===== src/rtl/wb_io_ctrl.sv =====
// Wishbone register block for debounced push-buttons (sticky rising-edge
// events, level interrupt) and LEDs with optional PWM dimming.
module wb_io_ctrl #(
  parameter int          NUM_BUTTONS = 3,
  parameter int          NUM_LEDS    = 4,
  parameter int          DEBOUNCE_W  = 16,
  parameter int          PWM_W       = 8,
  parameter logic [31:0] BASE_ADDR   = 32'h3000_0000
) (
  input  logic                   clk,
  input  logic                   reset_n,
  input  logic                   i_wb_cyc,
  input  logic                   i_wb_stb,
  input  logic                   i_wb_we,
  input  logic [31:0]            i_wb_addr,
  input  logic [31:0]            i_wb_data,
  output logic                   o_wb_ack,
  output logic [31:0]            o_wb_data,
  input  logic [NUM_BUTTONS-1:0] buttons,
  output logic [NUM_LEDS-1:0]    leds,
  output logic [NUM_LEDS-1:0]    led_enb,
  output logic                   irq
);

  localparam logic [5:0] OFF_LED_VAL   = 6'h00;
  localparam logic [5:0] OFF_LED_MODE  = 6'h01;
  localparam logic [5:0] OFF_PWM_DUTY  = 6'h02;
  localparam logic [5:0] OFF_BTN_STATE = 6'h03;
  localparam logic [5:0] OFF_BTN_EVENT = 6'h04;
  localparam logic [5:0] OFF_IRQ_EN    = 6'h05;
  localparam logic [5:0] OFF_DEBOUNCE  = 6'h06;
  localparam logic [5:0] OFF_LED_OEB   = 6'h07;

  localparam logic [DEBOUNCE_W-1:0] CNT_ONE = 1;
  localparam logic [PWM_W-1:0]      PWM_ONE = 1;

  // Reset asserts asynchronously but is released on a clock edge.
  logic [1:0] r_rst_sync;
  logic       w_rst_n;

  always_ff @(posedge clk or negedge reset_n) begin
    if (!reset_n) r_rst_sync <= 2'b00;
    else          r_rst_sync <= {r_rst_sync[0], 1'b1};
  end
  assign w_rst_n = r_rst_sync[1];

  // Handshake: a request is cyc & stb with a matching address while ack is
  // low. It is answered by exactly one ack cycle on the next edge; that edge
  // also commits a write and registers read data. The master holds the
  // request until it samples ack.
  logic                   r_ack;
  logic [31:0]            r_rdata;
  logic                   w_sel;
  logic                   w_wr;
  logic [5:0]             w_off;
  logic [31:0]            w_rd_data;
  logic                   w_unused;

  logic [NUM_LEDS-1:0]    r_led_val;
  logic [NUM_LEDS-1:0]    r_led_mode;
  logic [PWM_W-1:0]       r_pwm_duty;
  logic [NUM_BUTTONS-1:0] r_btn_event;
  logic [NUM_BUTTONS-1:0] r_irq_en;
  logic [DEBOUNCE_W-1:0]  r_debounce;
  logic [NUM_LEDS-1:0]    r_led_oeb;

  logic [NUM_BUTTONS-1:0] r_sync1;
  logic [NUM_BUTTONS-1:0] r_sync2;
  logic [NUM_BUTTONS-1:0] r_stable;
  logic [DEBOUNCE_W-1:0]  r_cnt [NUM_BUTTONS];
  logic [NUM_BUTTONS-1:0] w_cnt_hit;
  logic [NUM_BUTTONS-1:0] w_stable_nxt;
  logic [NUM_BUTTONS-1:0] w_evt_set;
  logic [NUM_BUTTONS-1:0] w_evt_clr;

  logic [PWM_W-1:0]       r_pwm_cnt;
  logic                   w_pwm;
  logic [NUM_LEDS-1:0]    r_leds;
  logic [NUM_LEDS-1:0]    r_led_enb;
  logic                   r_irq;

  assign w_sel    = i_wb_cyc & i_wb_stb & ~r_ack & (i_wb_addr[31:8] == BASE_ADDR[31:8]);
  assign w_wr     = w_sel & i_wb_we;
  assign w_off    = i_wb_addr[7:2];
  assign w_unused = ^{i_wb_addr[1:0], i_wb_data};

  always_comb begin
    w_rd_data = '0;
    case (w_off)
      OFF_LED_VAL:   w_rd_data[NUM_LEDS-1:0]    = r_led_val;
      OFF_LED_MODE:  w_rd_data[NUM_LEDS-1:0]    = r_led_mode;
      OFF_PWM_DUTY:  w_rd_data[PWM_W-1:0]       = r_pwm_duty;
      OFF_BTN_STATE: w_rd_data[NUM_BUTTONS-1:0] = r_stable;
      OFF_BTN_EVENT: w_rd_data[NUM_BUTTONS-1:0] = r_btn_event;
      OFF_IRQ_EN:    w_rd_data[NUM_BUTTONS-1:0] = r_irq_en;
      OFF_DEBOUNCE:  w_rd_data[DEBOUNCE_W-1:0]  = r_debounce;
      OFF_LED_OEB:   w_rd_data[NUM_LEDS-1:0]    = r_led_oeb;
      default:       w_rd_data = '0;
    endcase
  end

  always_ff @(posedge clk or negedge w_rst_n) begin
    if (!w_rst_n) begin
      r_ack   <= 1'b0;
      r_rdata <= '0;
    end else begin
      r_ack   <= w_sel;
      r_rdata <= (w_sel & ~i_wb_we) ? w_rd_data : '0;
    end
  end

  always_ff @(posedge clk or negedge w_rst_n) begin
    if (!w_rst_n) begin
      r_led_val  <= '0;
      r_led_mode <= '0;
      r_pwm_duty <= '0;
      r_irq_en   <= '0;
      r_debounce <= '1;
      r_led_oeb  <= '1;
    end else if (w_wr) begin
      case (w_off)
        OFF_LED_VAL:  r_led_val  <= i_wb_data[NUM_LEDS-1:0];
        OFF_LED_MODE: r_led_mode <= i_wb_data[NUM_LEDS-1:0];
        OFF_PWM_DUTY: r_pwm_duty <= i_wb_data[PWM_W-1:0];
        OFF_IRQ_EN:   r_irq_en   <= i_wb_data[NUM_BUTTONS-1:0];
        OFF_DEBOUNCE: r_debounce <= i_wb_data[DEBOUNCE_W-1:0];
        OFF_LED_OEB:  r_led_oeb  <= i_wb_data[NUM_LEDS-1:0];
        default: ;
      endcase
    end
  end

  // A button's stable level follows the synchronised level only after it has
  // differed for DEBOUNCE+1 consecutive cycles; DEBOUNCE=0 means no filtering.
  always_comb begin
    w_cnt_hit    = '0;
    w_stable_nxt = r_stable;
    for (int i = 0; i < NUM_BUTTONS; i++) begin
      w_cnt_hit[i] = (r_cnt[i] == r_debounce);
      if ((r_sync2[i] != r_stable[i]) && w_cnt_hit[i]) w_stable_nxt[i] = r_sync2[i];
    end
  end

  assign w_evt_set = w_stable_nxt & ~r_stable;
  assign w_evt_clr = (w_wr && (w_off == OFF_BTN_EVENT)) ? i_wb_data[NUM_BUTTONS-1:0] : '0;

  always_ff @(posedge clk or negedge w_rst_n) begin
    if (!w_rst_n) begin
      r_sync1     <= '0;
      r_sync2     <= '0;
      r_stable    <= '0;
      r_btn_event <= '0;
      for (int i = 0; i < NUM_BUTTONS; i++) r_cnt[i] <= '0;
    end else begin
      r_sync1     <= buttons;
      r_sync2     <= r_sync1;
      r_stable    <= w_stable_nxt;
      r_btn_event <= (r_btn_event & ~w_evt_clr) | w_evt_set;
      for (int i = 0; i < NUM_BUTTONS; i++) begin
        if ((r_sync2[i] == r_stable[i]) || w_cnt_hit[i]) r_cnt[i] <= '0;
        else                                             r_cnt[i] <= r_cnt[i] + CNT_ONE;
      end
    end
  end

  assign w_pwm = (r_pwm_cnt < r_pwm_duty);

  always_ff @(posedge clk or negedge w_rst_n) begin
    if (!w_rst_n) begin
      r_pwm_cnt <= '0;
      r_leds    <= '0;
      r_led_enb <= '1;
      r_irq     <= 1'b0;
    end else begin
      r_pwm_cnt <= r_pwm_cnt + PWM_ONE;
      r_leds    <= r_led_val & (~r_led_mode | {NUM_LEDS{w_pwm}});
      r_led_enb <= r_led_oeb;
      r_irq     <= |(r_btn_event & r_irq_en);
    end
  end

  assign o_wb_ack  = r_ack;
  assign o_wb_data = r_rdata;
  assign leds      = r_leds;
  assign led_enb   = r_led_enb;
  assign irq       = r_irq;

endmodule


===== config.mk =====
export PLATFORM = ihp-sg13g2
export DESIGN_NAME = wb_io_ctrl
export DESIGN_NICKNAME = d
export VERILOG_FILES = /design/src/rtl/wb_io_ctrl.sv
export SDC_FILE = /design/constraint.sdc
export NUM_CORES = 1
export LEC_CHECK = 0
export BUFFER_PORTS_ARGS = -buffer_cell sg13g2_buf_4
export CORE_UTILIZATION = 40
export DETAILED_ROUTE_END_ITERATION = 8
export MAX_ROUTING_LAYER = Metal4
export PLACE_DENSITY_LB_ADDON = 0.25
export SLEW_MARGIN = 20
export SYNTH_ARGS = -nofsm -noshare
export SYNTH_HDL_FRONTEND = slang
export SYNTH_SLANG_ARGS = --single-unit

===== constraint.sdc =====
create_clock -name clk -period 3.15 [get_ports clk]
set_input_delay 0.7875 -clock clk [delete_from_list [all_inputs] [get_ports clk]]
set_output_delay 0.7875 -clock clk [all_outputs]
set_load 0.01 [all_outputs]

==> impl_metrics.tcl, run 1 <==
set metrics [dict create \
    layout_setup_ws_ns 1.32 \
    yosysTopAreaCellShare_pct 56.3 \
    syn_area_per_cell_um2 18.3 \
    ctsResizeCount 0 \
    violations "max-fanout violations" \
    mostFrequentLayoutCells "dfrbpq_1, buf_4, nor2_1, xnor2_1, nand2_1" \
    clock_sinks 135 \
    reg2reg_depth 6 \
    drtAntennaViolNets 0 \
    critPathLaunchType "input pin" \
    min_period_over_period_pct 58.0 \
    cp_slowest_cell "or2_1" \
    cp_data_arrival_time_ns 2.07 \
    die_area_mm2 0.0426 \
    grtUsageTotal_pct 9.84 \
    critPathKind "in -> reg" \
    syn_area_mm2 0.0118 \
    dp_hpwl_um 16400 \
    routabilityCongestion 0.611 \
    drv_fanout 1 \
    ys_types 31 \
    fin_skew_ns 0.00803 \
    area_growth_syn_to_layout_pct 21.8 \
    initial_core_util_pct 41.4 \
    pre_cts_ws_ns 0.930 \
    num_rows 44 \
    worstHoldEndpoint "r_sync2[2]$_DFF_PN0_" \
    yosys.area.top_type "dfrbpq_1" \
    synth_compound_gate_area_share_pct 5.26 \
    mostFrequentLayoutCell "dfrbpq_1" \
    drt-wirelength-per-cell_um 28.6 \
    p_leak_nw 986 \
    setup_viol 0 \
    dieWidth_um 206 \
    worst_pin_slew_ns 0.466 \
    synth_mux_area_share_pct 3.13 \
    peakVddDrop_mv 3.36 \
    max-slew-margin-rel_pct 81.4 \
    taps 0 \
    htreeDepth 5 \
    r2r_end "r_cnt[46]$_DFF_PN0_" \
    vias_per_cell 6.13 \
    grt_pass1_vias 5017 \
    die_h_um 206 \
    cts_tree "built" \
    hold_buffers 0 \
    timing.fmax_mhz 547 \
    regToRegStartpoint "r_cnt[32]$_DFF_PN0_" \
    io_pins 114 \
    cts_buffer_depth 3 \
    critPathMaxStageDelay_ns 0.25 \
    fillers 1541 \
    numCtsBuffers 49 \
    overflow 0 \
    synth_top_flop_cell "dfrbpq_1" \
    fin_tns_setup_ns 0 \
    syn_inst 642 \
    cts_setup_buffers 0 \
    synth_comb_area_leader "simple AND/OR/NAND/NOR gates" \
    synthXorXnorAreaFrac_pct 12.7 \
    fin_nets 834 \
    path_cells "buf_4 -> nor3_1 -> and2_1 -> nand2_1 -> or2_1 -> buf_1 -> buf_1 -> nand2_1 -> o21ai_1" \
    drtIter0Drc 180 \
    crit_fanout 8 \
    status "complete, but fails checks" \
    synthTopCellsByArea "dfrbpq_1, xnor2_1, nor2_1" \
    ys_ff_latch 135 \
    drive_above_1_share_pct 17.1 \
    hold_depth 0 \
    yosys_warnings 1 \
    cts-root-buf "buf_8" \
    grt_start_max_net_pins 17 \
    hold_viol_final 0 \
    slew_viol_final 0 \
    drv_cap 0 \
    post-route-min-period_ns 1.83 \
    antenna_found_initial 0 \
    yosys.area_share.simple_pct 17.2 \
    grt_pass1_wl_um 34300 \
    cp.required_ns 3.39 \
    core_area_mm2 0.0284 \
    cellPowerDensity_mw_per_mm2 320 \
    holdCritStartpoint "r_sync1[2]$_DFF_PN0_" \
    port_buffers 79 \
    hold_path.class "reg -> reg" \
    drt_wl_total_um 22000 \
    rsz0062_at_grt "false" \
    antenna-diode-count 0 \
    path_clk_slew_ns 0.02 \
    r2r_slack_ns 1.46 \
    num_vias 4702 \
    post-route-drc-count 0 \
    clk_latency_ns 0.37 \
    crit_path_end_kind "flop" \
    yosysSeqAreaShare_pct 56.3 \
    drt-pass1-iter-count 4 \
]
-- registers in the layout, summed over array words and instances, names as in the netlist, 4 cells and up --
register,flops
r_led_oeb,4
r_led_mode,4
led_enb,4
r_pwm_cnt,8
leds,4
o_wb_data,16
r_debounce,16
r_cnt,48
r_led_val,4
r_pwm_duty,8
-- metal layers --
layer | wire, um | GRT usage (%) | share of wire (%) | vias up
Metal4 | 533 | 0.501 | 2.4 | 0
Metal2 | 11000 | 17.0 | 50 | 2193
Metal3 | 10400 | 11.6 | 47 | 71
Metal1 | - | - | - | 2438
Metal5 | 0 | - | 0 | -
-- how the worst max path moves through the flow --
stage	start	endpoint	slack (ns)	cells after the start
final	i_wb_addr[5]	r_debounce[9]$_DFFE_PN1P_	1.32	9
after global placement	i_wb_addr[24]	r_debounce[9]$_DFFE_PN1P_	0.97	9
after detailed placement	i_wb_addr[5]	r_debounce[9]$_DFFE_PN1P_	0.93	9
after global routing	i_wb_addr[5]	r_debounce[9]$_DFFE_PN1P_	1.20	9
after floorplan	r_rst_sync[1]$_DFF_PN0_	irq$_DFF_PN0_	0.53	0
after CTS	i_wb_addr[5]	r_debounce[9]$_DFFE_PN1P_	1.31	9
-- power by group --
group | internal, mW | switching [mW]
clock | 1.51 | 0.618
combinational | 0.0531 | 0.0578
sequential | 2.33 | 0.0111
-- final cells by class --
type	instances	area, um^2	area share (%)
clock inverters	7	38.1	0.266
tie cells	17	123	0.862
inverters	20	109	0.760
flip-flops and latches	135	6610	46.2
clock buffers	49	1500	10.5
repair buffers	117	1420	9.94
multi-input cells	422	4510	31.5
-- synthesized netlist by cell type, types with 2 or more instances --
cell and number:
nand2b_1 17, and2_1 8, a22oi_1 5, buf_2 4
dfrbpq_1 135, or2_1 2, nand2_1 56, nand3_1 16
a21oi_1 22, mux4_1 3, o21ai_1 37, nor2_1 78
and3_1 3, nor2b_1 12, a221oi_1 2, xor2_1 33
nor3_1 3, nand4_1 14, buf_1 56, and4_1 6
mux2_1 14, buf_8 3, xnor2_1 70, nor4_1 17
inv_1 20
-- stage by stage --
stage | util (%) | hold WS, ns | cells | instance area (um^2) | power, mW
after floorplan | - | 0.184 | 657 | 11900 | 2.42
after global routing | 50.4 | 0.196 | 767 | 14300 | 4.69
after global placement | 45.0 | 0.186 | 711 | 12800 | 2.46
final | 50.4 | 0.191 | 767 | 14300 | 4.58
after CTS | 50.4 | 0.191 | 767 | 14300 | 4.60
after detailed placement | 45.0 | 0.184 | 711 | 12800 | 2.46
-- critical path: cells and delay by family --
| kind | cells | cell delay (ns) |
|---|---|---|
| and+or+nand+nor | 5 | 0.87 |
| buffers and inverters | 3 | 0.36 |
| AOI/OAI and AO/OA | 1 | 0.06 |
-- logic make-up (layout without fill, tap and decap cells) --
kind of cell / count (synthesis) / after routing
muxes: 17 / 17
AOI/OAI and AO/OA: 66 / 66
buffers and inverters: 83 / 193
other: 2 / 17
DFF: 135 / 135
and+or+nand+nor: 236 / 236
xor gates and xnor gates: 103 / 103
Power figures use the tool's default switching activity.
==> run 2: changes to the inputs <==
==> constraint.sdc (replaced) <==
create_clock -name clk -period 1.7 [get_ports clk]
set_input_delay 0.425 -clock clk [delete_from_list [all_inputs] [get_ports clk]]
set_output_delay 0.425 -clock clk [all_outputs]
set_load 0.01 [all_outputs]
==> impl_metrics.tcl, run 2 (synthesis results as in run 1) <==
set metrics [dict create \
    drv_cap 0 \
    io_pins 114 \
    cts_tree "built" \
    cp_data_arrival_time_ns 1.79 \
    cp.required_ns 1.94 \
    crit_fanout 7 \
    cts-root-buf "buf_8" \
    critPathLaunchType "flop" \
    grtUsageTotal_pct 9.50 \
    path_cells "xnor2_1 -> nor4_1 -> nand4_1 -> nand2_1 -> buf_1 -> nor2_1" \
    grt_pass1_wl_um 33700 \
    multi_input_area_mm2 0.00451 \
    regToRegStartpoint "r_debounce[14]$_DFFE_PN1P_" \
    overflow 0 \
    grt_pass1_vias 4968 \
    routabilityCongestion 0.601 \
    core_area_mm2 0.0284 \
    mostFrequentLayoutCell "dfrbpq_1" \
    die_h_um 206 \
    violations "max-fanout violations" \
    startpoint "r_debounce[14]$_DFFE_PN1P_" \
    timing.fmax_mhz 643 \
    crit_path_end_kind "flop" \
    fin_skew_ns 0.0132 \
    cts_buffer_depth 3 \
    path_clk_slew_ns 0.03 \
    antenna_found_initial 0 \
    reg2reg_depth 6 \
    area_growth_syn_to_layout_pct 22.7 \
    hold_depth 1 \
    ctsResizeCount 0 \
    wl_metal2_um 10700 \
    worstHoldEndpoint "r_sync1[2]$_DFF_PN0_" \
    cellPowerDensity_mw_per_mm2 588 \
    fin_tns_setup_ns 0 \
    r2r_slack_ns 0.15 \
    worst_pin_slew_ns 0.359 \
    drt-pass1-iter-count 5 \
    top_register "r_cnt" \
    num_vias 4628 \
    dp_hpwl_um 16500 \
    dieWidth_um 206 \
    max-slew-margin-rel_pct 85.7 \
    drt-wirelength-per-cell_um 27.7 \
    largest_reg_flops 48 \
    post-route-drc-count 0 \
    drtAntennaViolNets 0 \
    p_leak_nw 971 \
    min_period_over_period_pct 91.4 \
    wl_metal4_um 538 \
    slew_viol_final 0 \
    port_buffers 79 \
    num_rows 44 \
    final_cells 778 \
    die_area_mm2 0.0426 \
    r2r_end "r_cnt[11]$_DFF_PN0_" \
    fillers 1582 \
    hold_viol_final 0 \
    drtIter0Drc 194 \
    post-route-min-period_ns 1.55 \
    wl_metal3_um 10300 \
    fin_nets 844 \
    grt_start_max_net_pins 17 \
    hold_path.class "in -> reg" \
    peakVddDrop_mv 68.8 \
    placed_cells 721 \
    drive_above_1_share_pct 17.5 \
    cp_slowest_cell "nand4_1" \
    critPathMaxStageDelay_ns 0.32 \
    taps 0 \
    seq_area_mm2 0.00662 \
    numCtsBuffers 49 \
    holdCritStartpoint "buttons[2]" \
    mostFrequentLayoutCells "dfrbpq_1, buf_4, nor2_1, xnor2_1, nand2_1" \
    clock_sinks 135 \
    status "complete, but fails checks" \
    htreeDepth 5 \
    vias_per_cell 5.95 \
    rsz0062_at_grt "false" \
    drt_wl_total_um 21500 \
    critPathKind "reg -> reg" \
    hold_buffers 0 \
    antenna-diode-count 0 \
    clk_latency_ns 0.37 \
    setup_viol 0 \
    initial_core_util_pct 41.4 \
    cts_setup_buffers 0 \
    drv_fanout 1 \
]
run 2: changes by cell type in the layout (fill, tap and decap cells not counted):
cell,before,now
buf_8,33,34
buf_1,38,45
dfrbpq_1,135,134
buf_2,0,3
dfrbpq_2,0,1
run 2: worst max path at each step:
stage                                end  depth (start not counted)
3_3_place_gp   r_debounce[0]$_DFFE_PN1P_                          8
3_5_place_dp    r_led_oeb[3]$_DFFE_PN1P_                          8
5_1_grt               r_cnt[5]$_DFF_PN0_                          6
6_report             r_cnt[11]$_DFF_PN0_                          6
4_1_cts               r_cnt[5]$_DFF_PN0_                          6
2_1_floorplan              irq$_DFF_PN0_                          0
run 2: layout make-up:
type / instances / share of cell area (%)
repair buffers: 127 / 10.5
clock inverters: 7 / 0.264
inverters: 20 / 0.755
clock buffers: 50 / 10.5
flip-flops and latches: 135 / 45.9
tie cells: 17 / 0.856
multi-input cells: 422 / 31.3
run 2: where the power goes:
part | internal [mW] | total (mW) | switching (mW)
registers | 4.31 | 4.33 | 0.0201
clock network | 2.80 | 3.95 | 1.15
logic | 0.101 | 0.207 | 0.106
total | 7.21 | 8.49 | 1.27
run 2: metal layers:
metal	global-route usage, %	share of wire [%]	vias to the layer above
Metal3	11.7	48	79
Metal2	16.0	50	2088
Metal5	-	0	-
Metal4	0.125	2.5	0
Metal1	-	-	2461
run 2: critical path, delay by kind of cell, from the launching register on:
kind                   cells  cell delay [ns]
AND/OR/NAND/NOR            4             0.83
flip-flops                 1             0.28
buffers and inverters      1             0.20
XOR/XNOR                   1             0.12
run 2: per-stage QoR:
step                      util [%]  power (mW)  cell area (um^2)  hold WS (ns)  setup slack (ns)
after floorplan                  -        4.47             11900         0.184             0.170
after global placement        45.3        4.56             12900         0.185            0.0559
after detailed placement      45.3        4.57             12900         0.184            0.0186
after CTS                     50.7        8.53             14400         0.128             0.178
after global routing          50.7        8.70             14400         0.109            0.0327
final                         50.7        8.49             14400         0.148             0.146
==> run 3: changes to the inputs <==
--- a/config.mk
+++ b/config.mk
@@ -9,7 +9,6 @@
 export CORE_UTILIZATION = 40
 export DETAILED_ROUTE_END_ITERATION = 8
 export MAX_ROUTING_LAYER = Metal4
-export PLACE_DENSITY_LB_ADDON = 0.25
 export SLEW_MARGIN = 20
 export SYNTH_ARGS = -nofsm -noshare
 export SYNTH_HDL_FRONTEND = slang
==> impl_metrics.tcl, run 3 (synthesis results as in run 1) <==
set metrics [dict create \
    cts_buffer_depth 3 \
    hold_buffers 0 \
    post-route-min-period_ns 1.41 \
    worst_pin_slew_ns 0.363 \
    fin_nets 847 \
    final_util_pct 50.8 \
    status "complete, but fails checks" \
    fin_skew_ns 0.00552 \
    seq_power_share_pct 51.1 \
    pwr-share-comb_pct 2.5 \
    cp.required_ns 1.94 \
    core_area_mm2 0.0284 \
    intPower_mw 7.21 \
    grt_start_max_net_pins 17 \
    placed_cell_area_mm2 0.0129 \
    cts_tree "built" \
    cts_setup_buffers 0 \
    peakVddDrop_mv 10.8 \
    holdCritStartpoint "buttons[0]" \
    top_register "r_cnt" \
    cts-root-buf "buf_8" \
    antenna_found_initial 0 \
    cp_num_buf_inv 1 \
    hold_path.class "in -> reg" \
    critPathMaxStageDelay_ns 0.29 \
    grt_pass1_wl_um 34000 \
    slew_viol_final 0 \
    hold_slack_ns 0.153 \
    initial_core_util_pct 41.4 \
    num_vias 4645 \
    die_area_mm2 0.0426 \
    drt_wl_total_um 21600 \
    drt-pass1-iter-count 4 \
    drt-wirelength-per-cell_um 27.7 \
    violations "max-fanout violations" \
    critPathKind "reg -> reg" \
    worstHoldEndpoint "r_sync1[0]$_DFF_PN0_" \
    io_pins 114 \
    p_clk_share_pct 46.4 \
    path_clk_slew_ns 0.02 \
    port_buffers 79 \
    timing.fmax_mhz 712 \
    mostFrequentLayoutCell "dfrbpq_1" \
    swShare_pct 14.9 \
    critPathLaunchType "flop" \
    clock_sinks 135 \
    overflow 0 \
    post-route-drc-count 0 \
    mostFrequentLayoutCells "dfrbpq_1, buf_4, nor2_1, xnor2_1, nand2_1" \
    largest_reg_flops 48 \
    min_period_over_period_pct 82.7 \
    die_h_um 206 \
    crit_fanout 6 \
    crit_path_end_kind "flop" \
    routabilityCongestion 0.622 \
    setup_viol 0 \
    fillers 1536 \
    grt_pass1_vias 4975 \
    numCtsBuffers 49 \
    hold_depth 1 \
    path_delay_family "simple AND/OR/NAND/NOR gates" \
    fin_tns_setup_ns 0 \
    ctsResizeCount 0 \
    grtUsageTotal_pct 9.61 \
    drv_cap 0 \
    taps 0 \
    cp_slowest_cell "dfrbpq_1" \
    htreeDepth 5 \
    dp_hpwl_um 16600 \
    cellPowerDensity_mw_per_mm2 587 \
    reg2reg_depth 6 \
    vias_per_cell 5.96 \
    r2r_end "r_cnt[14]$_DFF_PN0_" \
    path_cells "xnor2_1 -> nor4_1 -> nand4_1 -> nand2_1 -> buf_2 -> nor2_1" \
    regToRegStartpoint "r_debounce[15]$_DFFE_PN1P_" \
    max-slew-margin-rel_pct 85.5 \
    finalPower_mw 8.47 \
    p_leak_nw 981 \
    dieWidth_um 206 \
    drv_fanout 1 \
    clk_latency_ns 0.36 \
    rsz0062_at_grt "false" \
    area_growth_syn_to_layout_pct 22.8 \
    drtIter0Drc 249 \
    drive_above_1_share_pct 17.4 \
    hold_viol_final 0 \
    drtAntennaViolNets 0 \
    cp_data_arrival_time_ns 1.65 \
    r2r_slack_ns 0.29 \
    finalInstanceArea_mm2 0.0144 \
    num_rows 44 \
    switchingPower_mw 1.27 \
    startpoint "r_debounce[15]$_DFFE_PN1P_" \
    antenna-diode-count 0 \
]
## run 3: how the worst max path moves through the flow
stage,to,cells after the start
floorplan,irq$_DFF_PN0_,0
global placement,r_debounce[5]$_DFFE_PN1P_,8
detailed placement,r_debounce[4]$_DFFE_PN1P_,7
CTS,r_cnt[29]$_DFF_PN0_,6
global route,r_cnt[7]$_DFF_PN0_,6
finish,r_cnt[14]$_DFF_PN0_,6
## run 3: cell type report
type | instances | area (um^2) | area share (%)
sequential | 135 | 6620 | 45.8
multi-input combinational | 422 | 4510 | 31.2
timing repair buffer | 130 | 1540 | 10.7
clock buffer | 49 | 1500 | 10.4
tie | 17 | 123 | 0.855
inverter | 20 | 109 | 0.754
clock inverter | 7 | 38.1 | 0.264
## run 3: power by group through the flow
stage	clock network [mW]	registers, mW	logic (mW)
floorplan	0	4.39	0.0821
finish	3.93	4.33	0.209
CTS	3.96	4.33	0.209
detailed placement	0	4.36	0.207
global placement	0	4.36	0.202
global route	4.12	4.33	0.229
## run 3: per-layer routing
layer	up-vias	wire [um]	track usage, %
Metal1	2458	-	-
Metal2	2143	11600	17.3
Metal3	44	9790	11.1
Metal4	0	225	0
Metal5	-	0	-
## run 3: through the flow
stage                     std cells  worst slack, ns
final                           780            0.295
after detailed placement        724          0.00848
after global placement          724           0.0455
after CTS                       780            0.265
after floorplan                 657            0.170
after global routing            780            0.134
